$ cat src/rtl/sift_align.sv
// Delay-align a sample stream through a 2^AW ring buffer and subtract the
// matching envelope mean, producing a saturated 16-bit result.
module sift_align #(
  parameter int unsigned AW      = 6,
  parameter int unsigned DLY_RST = 30
) (
  input  logic          CLK,
  input  logic          RST,
  input  logic          Xin_VALID,
  input  logic [15:0]   Xin,
  input  logic [AW-1:0] DELAY,
  input  logic          Mean_VALID,
  input  logic [15:0]   Mean,
  output logic [15:0]   Xin_DELAY,
  output logic          DELAY_VALID,
  output logic [15:0]   Hout,
  output logic          Hout_VALID,
  output logic          SAT,
  output logic          MISALIGN
);

  localparam int unsigned DW    = 16;
  localparam int unsigned FW    = AW + 1;
  localparam int unsigned DEPTH = 1 << AW;
  localparam logic [FW-1:0] FILL_MAX = FW'(DEPTH);
  localparam logic [DW-1:0] POS_MAX  = {1'b0, {(DW-1){1'b1}}};
  localparam logic [DW-1:0] NEG_MIN  = {1'b1, {(DW-1){1'b0}}};

  logic [DW-1:0] mem [DEPTH];
  logic [AW-1:0] wp;
  logic [AW-1:0] dly;
  logic [FW-1:0] fill;

  logic          dly_change_c;
  logic          emit_c;
  logic          pair_c;
  logic [AW-1:0] rd_addr_c;
  logic [DW-1:0] tap_c;
  logic [DW:0]   diff_c;
  logic          sat_c;
  logic [DW-1:0] clamp_c;

  // Tap selection, emit decision and saturating subtract
  always_comb begin
    dly_change_c = 1'b0;
    emit_c       = 1'b0;
    pair_c       = 1'b0;
    rd_addr_c    = '0;
    tap_c        = '0;
    diff_c       = '0;
    sat_c        = 1'b0;
    clamp_c      = '0;

    dly_change_c = (DELAY != dly);
    emit_c       = Xin_VALID && !dly_change_c && (fill >= {1'b0, dly});
    rd_addr_c    = wp - dly;
    // A zero delay reads the word being written this cycle, so bypass the array
    tap_c        = (dly == '0) ? Xin : mem[rd_addr_c];

    pair_c  = DELAY_VALID && Mean_VALID;
    diff_c  = {Xin_DELAY[DW-1], Xin_DELAY} - {Mean[DW-1], Mean};
    sat_c   = diff_c[DW] ^ diff_c[DW-1];
    clamp_c = sat_c ? (diff_c[DW] ? NEG_MIN : POS_MAX) : diff_c[DW-1:0];
  end

  // Sample storage; contents are never emitted before being rewritten
  always_ff @(posedge CLK) begin
    if (Xin_VALID && !RST) begin
      mem[wp] <= Xin;
    end
  end

  // Write pointer, fill tracking and delayed-sample stage
  always_ff @(posedge CLK or posedge RST) begin
    if (RST) begin
      wp          <= '0;
      fill        <= '0;
      dly         <= AW'(DLY_RST);
      Xin_DELAY   <= '0;
      DELAY_VALID <= 1'b0;
    end else begin
      dly         <= DELAY;
      DELAY_VALID <= emit_c;
      if (Xin_VALID) begin
        wp <= wp + AW'(1);
      end
      if (dly_change_c) begin
        fill <= Xin_VALID ? FW'(1) : '0;
      end else if (Xin_VALID && (fill != FILL_MAX)) begin
        fill <= fill + FW'(1);
      end
      if (emit_c) begin
        Xin_DELAY <= tap_c;
      end
    end
  end

  // Result stage and sticky handshake check
  always_ff @(posedge CLK or posedge RST) begin
    if (RST) begin
      Hout       <= '0;
      Hout_VALID <= 1'b0;
      SAT        <= 1'b0;
      MISALIGN   <= 1'b0;
    end else begin
      Hout_VALID <= pair_c;
      SAT        <= pair_c && sat_c;
      if (pair_c) begin
        Hout <= clamp_c;
      end
      if (DELAY_VALID != Mean_VALID) begin
        MISALIGN <= 1'b1;
      end
    end
  end

endmodule
$ cat config.mk
export PLATFORM = asap7
export DESIGN_NAME = sift_align
export DESIGN_NICKNAME = d
export VERILOG_FILES = /design/src/rtl/sift_align.sv
export SDC_FILE = /design/constraint.sdc
export NUM_CORES = 1
export LEC_CHECK = 0
export ABC_CLOCK_PERIOD_IN_PS = 580
export BUFFER_PORTS_ARGS = -buffer_cell BUFx2_ASAP7_75t_R
export CAP_MARGIN = 20
export CORE_MARGIN = 2.5
export CORE_UTILIZATION = 50
export CORNER = TC
export DETAILED_ROUTE_END_ITERATION = 7
export PLACE_DENSITY = 0.8
export SLEW_MARGIN = 30
export SYNTH_ARGS = -nofsm -noshare
export SYNTH_HDL_FRONTEND = slang
export SYNTH_SLANG_ARGS = --single-unit
$ cat constraint.sdc
# times in ps, capacitances in fF
create_clock -name CLK -period 580 [get_ports CLK]
set_input_delay 0 -clock CLK [delete_from_list [all_inputs] [get_ports CLK]]
set_output_delay 0 -clock CLK [all_outputs]
set_load 1 [all_outputs]
# Yosys cells after proc, flatten, opt, wreduce, memory -nomap -nowiden
# Memory sizes are Yosys's and may differ from the RTL's.
# Index checks and enable logic that the tools add are counted.
# word_totals
register_bits,55
latchBits,0
mem_bits_rw,1024
rom_bits,0
in_bits,42
output_inout_bits,36
word_cells,37
n_memories,1
# memory_table
name,words,word_bits,rd,rd_ports_with_merged_regs,wr,line,rtl
mem,64,16,1,0,1,29,logic [DW-1:0] mem [DEPTH];
# op_classes
add_sub_neg,4
n_mul,0
div,0
n_lt_le_gt_ge,1
n_eq_ne,3
shifts,0
n_mux,8
bitwise_logic,1
reduce_logical,10
# ops
op,n
$mux 16,3
$sub 16x16->17,1
$mux 7,2
$add 7x1->7 const B,1
$ge 7x6->1,1
$ne 7x7->1 const B,1
$add 6x1->6 const B,1
$logic_and 1x1->1,6
$logic_not 6->1,1
$ne 6x6->1,1
$sub 6x6->6,1
$mux 1,3
$logic_not 1->1,2
$reduce_bool 2->1,1
$ne 1x1->1,1
$xor 1x1->1,1

# Depth between registers and ports, before layout
# depth
word_depth,4
depth_mapped,16
ltp_nobuf,14

# Worst setup path after synthesis
# OpenSTA, ideal clock, no wires.
# synth_timing
path_type,register to register
from,register Xin_DELAY[1]
to,register Hout[13]
setup_ps,8.5
arrival_time_ps,556.6
t_required_ps,571.5
slack_ps,14.9
stages_incl_launch_ff,14
n_path_buf,0
synth_period_minus_slack_ps,565.1
cell_sequence,DFFASRHQNx1 AO22x1 AO31x2 OA21x2 OA211x2 OA211x2 OA21x2 MAJx2 MAJx2 FAx1 NOR2x1 AND3x1 AOI21x1 OA211x2
# synth_between
elab_chain_len,3
word_cells_on_any_way,4
classes_between,add/sub (1); mux (2); bitwise (1)
# synth_lines
item,line,rtl
start: declaration,14,"output logic [15:0] Xin_DELAY,"
start signal: assignment,93,Xin_DELAY <= tap_c;
$sub 16x16->17 *,61,"diff_c = {Xin_DELAY[DW-1], Xin_DELAY} - {Mean[DW-1], Mean};"
$mux 16 or $xor 1x1->1 (tied branches),"63, 62",
$mux 16 *,63,clamp_c = sat_c ? (diff_c[DW] ? NEG_MIN : POS_MAX) : diff_c[DW-1:0];
end signal: assignment,109,Hout <= clamp_c;
end: declaration,16,"output logic [15:0] Hout,"
# Every way passes the cells marked *; elsewhere a longest branch is shown, timed or not.
# A chain may end at the register's enable or synchronous reset.

# Final worst setup path
# layout_timing
from,register Xin_DELAY[1]
to,register Hout[3]
# Same word-level chain as after synthesis.

==> metrics.txt <==
syn avg cell area 0.130 µm²; Worst EP arrival 685 ps; final cell count without fillers 6056; P&R area growth vs syn 4.36%; startpoint types flop; global-route wire length before repair 25800 µm; Sw Share 35.9%; Crit Path Class reg -> reg; vias in the first global route 43600; Slew headroom -6.42%; Synth warnings 1; min Tclk post-route 579 ps; Antenna Nets Post-Route 0; Post-Layout Inst Area 766 µm²; cell row count 141; Internal 0.00752 W; sequential fraction of the synthesis area 43.5%; fraction of registers with async set/reset 5.10%; max frequency 1730 MHz; top cells by area, synth DFFHQNx1 41%, AO21x1 14%, NOR2x1 13%; Chip Width 43.3 µm; Hold Violations, Final 0; share of layout cells above drive strength 1 23.5%; post-synthesis cell type count 38; worst endpoint required time 687 ps; Global Route Usage Sum 10.7%; synth cell count leaders 1169 x AO21x1, 1065 x NOR2x1, 1024 x DFFHQNx1; Final Setup Violations 0; GRT overflow 0; Reg clk slew, reported paths 18 ps; Hold Crit Class in -> async; via count 50500; violated checks max-slew violations; Logic pwr share 47.9%; share of the core filled with cells 52.6%; worst-path maximum fanout 8; fin. max-slew vios 31; final RePlAce weighted congestion 0.608; total CTS buffers 56; dpl cells 5734; Port Buffer Count 77; routed vias/inst 8.34; WL M4 2810 µm; Synth Flop Type DFFHQNx1; setup tns final 0 ps; ANT cells 0; pre-CTS setup slack 26.3 ps; WL/cell 2.89 µm; initial core utilization 50.4%; LEAKAGE 655 nW; H-Tree Depth 2; WL M3 8170 µm; placed cell area 725 µm²; core area 1460 µm²; DIE AREA 1880 µm²; CTS tree built; element type at the critical path end flop; cell area after synthesis 734 µm²; Clock Latency Late Sink 117 ps; Nets 5703; share of the synthesized area in the top cell type 40.7%; initial DRC count 1355; DRT Wirelength 17500 µm; worst setup slack after layout 1.13 ps; count leader, synth AO21x1; fin crit share 99.8%; detailed-placement wirelength estimate 10400 µm; PD cells 15300 nW/µm²; io pins 78; clock group share of total power 13.7%; DRT Pass-1 Iters 6; Sink Count 1079; Final Skew 14.2 ps; WL M2 6070 µm; largest net degree at the start of global routing 101; Max Cap Viol 0; Chip Height 43.3 µm; Yosys reg bits 1079; switching power 0.00421 W; Least-Margin Pin Slew 341 ps; clk root buf BUFx8; Post-Syn Instances 5655; largest area contributor in the netlist DFFHQNx1; status complete, but fails checks; worst vdd ir 0.00857 V; Sequential Power Share 38.4%; Residual DRC 0; Clock Path Buffers 3
metal layers:
| layer | part of all wire, % | up-vias | GRT usage (%) |
|---|---|---|---|
| M7 | 0 | - | 0 |
| M6 | 0.48 | 0 | 0.403 |
| M5 | 2.2 | 17 | 1.65 |
| M4 | 16 | 255 | 3.56 |
| M3 | 47 | 3904 | 21.1 |
| M2 | 35 | 27400 | 25.5 |
| M1 | - | 18900 | - |
power groups by stage:
| stage | sequential, W | combinational (W) | clock [W] |
|---|---|---|---|
| 2_1_floorplan | 0.00453 | 0.00478 | 0 |
| 3_5_place_dp | 0.00459 | 0.00547 | 0 |
| 5_1_grt | 0.00455 | 0.00579 | 0.00167 |
| 4_1_cts | 0.00451 | 0.00552 | 0.00161 |
| 6_report | 0.00451 | 0.00562 | 0.00161 |
| 3_3_place_gp | 0.00458 | 0.00544 | 0 |
state kept, by name, summed over array words and instances (netlist names):
| register | count |
|---|---|
| fill | 7 |
| dly | 6 |
| mem | 1024 |
| MISALIGN | 1 |
| Hout | 16 |
| DELAY_VALID | 1 |
| SAT | 1 |
| wp | 6 |
| Hout_VALID | 1 |
| Xin_DELAY | 16 |
kinds of logic after synthesis:
group                    share of synthesized area (%)
adder cells (fa/ha/maj)                          0.381
AO/OA/AOI/OAI                                     24.0
AND/OR/NAND/NOR                                   24.7
other                                          0.00596
buffers and inverters                             6.50
XOR/XNOR                                         0.939
flip-flops                                        43.5
path summary, 6_finish.rpt:
check	startpoint	to	slack [ps]	cells after the start
setup / recovery	Xin_DELAY[1]	Hout[3]	1	16
hold / removal	RST	dly[5]	9	7
setup reg to reg	Xin_DELAY[1]	Hout[3]	1	16
hold reg to reg	Hout[8]	Hout[8]	59	1
max in group asynchronous	RST	dly[4]	494	7
min in group CLK	Xin[0]	mem[53][0]	9	6
metrics by stage:
step / power, W / hold slack (ps)
2_1_floorplan: 0.00930 / -10.4
3_3_place_gp: 0.0100 / 11.6
3_5_place_dp: 0.0101 / 11.5
4_1_cts: 0.0116 / 1.23
5_1_grt: 0.0120 / 0.206
6_report: 0.0117 / 8.65
timing repair:
action | CTS | global route
hold buffers | 204 | 6
endpoints found under the hold margin | 637 | 41
resized for setup | 0 | 2
setup buffers | 0 | 2
endpoints found under the setup margin | 0 | 14
cells in the final DEF, fill, tap and decap left out, drive strengths merged, types with 55 or more instances in the layout:
cell       Yosys  final
AND2         197    197
AO21        1169   1169
AO33          80     80
AOI211        64     64
BUF          534    513
DFFASRHQN     55     55
DFFHQN      1024   1024
INV          162    175
NAND2        443    443
NOR2        1065   1065
OA21          72     72
OA211        246    246
OAI21         63     63
OR2          150    150
OR3          163    163
TIEHI          1     55
worst max-delay path: stages, from the launching register on:
cell and delay, ps:
DFFASRHQNx1 72, AO22x1 36, AO31x2 23, OA21x2 25, OA211x2 37, OA211x2 39
OA21x2 29, MAJx2 29, MAJx2 31, FAx1 88, BUFx3 35, NOR2x1 15
BUFx3 28, OA211x2 29, BUFx2 19, AOI21x1 9, BUFx2 26
layout make-up:
type / instances / area (µm²)
clock buffers: 91 / 22.7
flip-flops and latches: 1079 / 319
tie cells: 55 / 2.41
fillers: 6573 / 691
multi-input cells: 3879 / 367
well taps: 353 / 10.3
inverters: 162 / 7.17
clock inverters: 15 / 1.92
repair buffers: 422 / 35.2
Note: power is estimated with default switching activity, not from simulation.
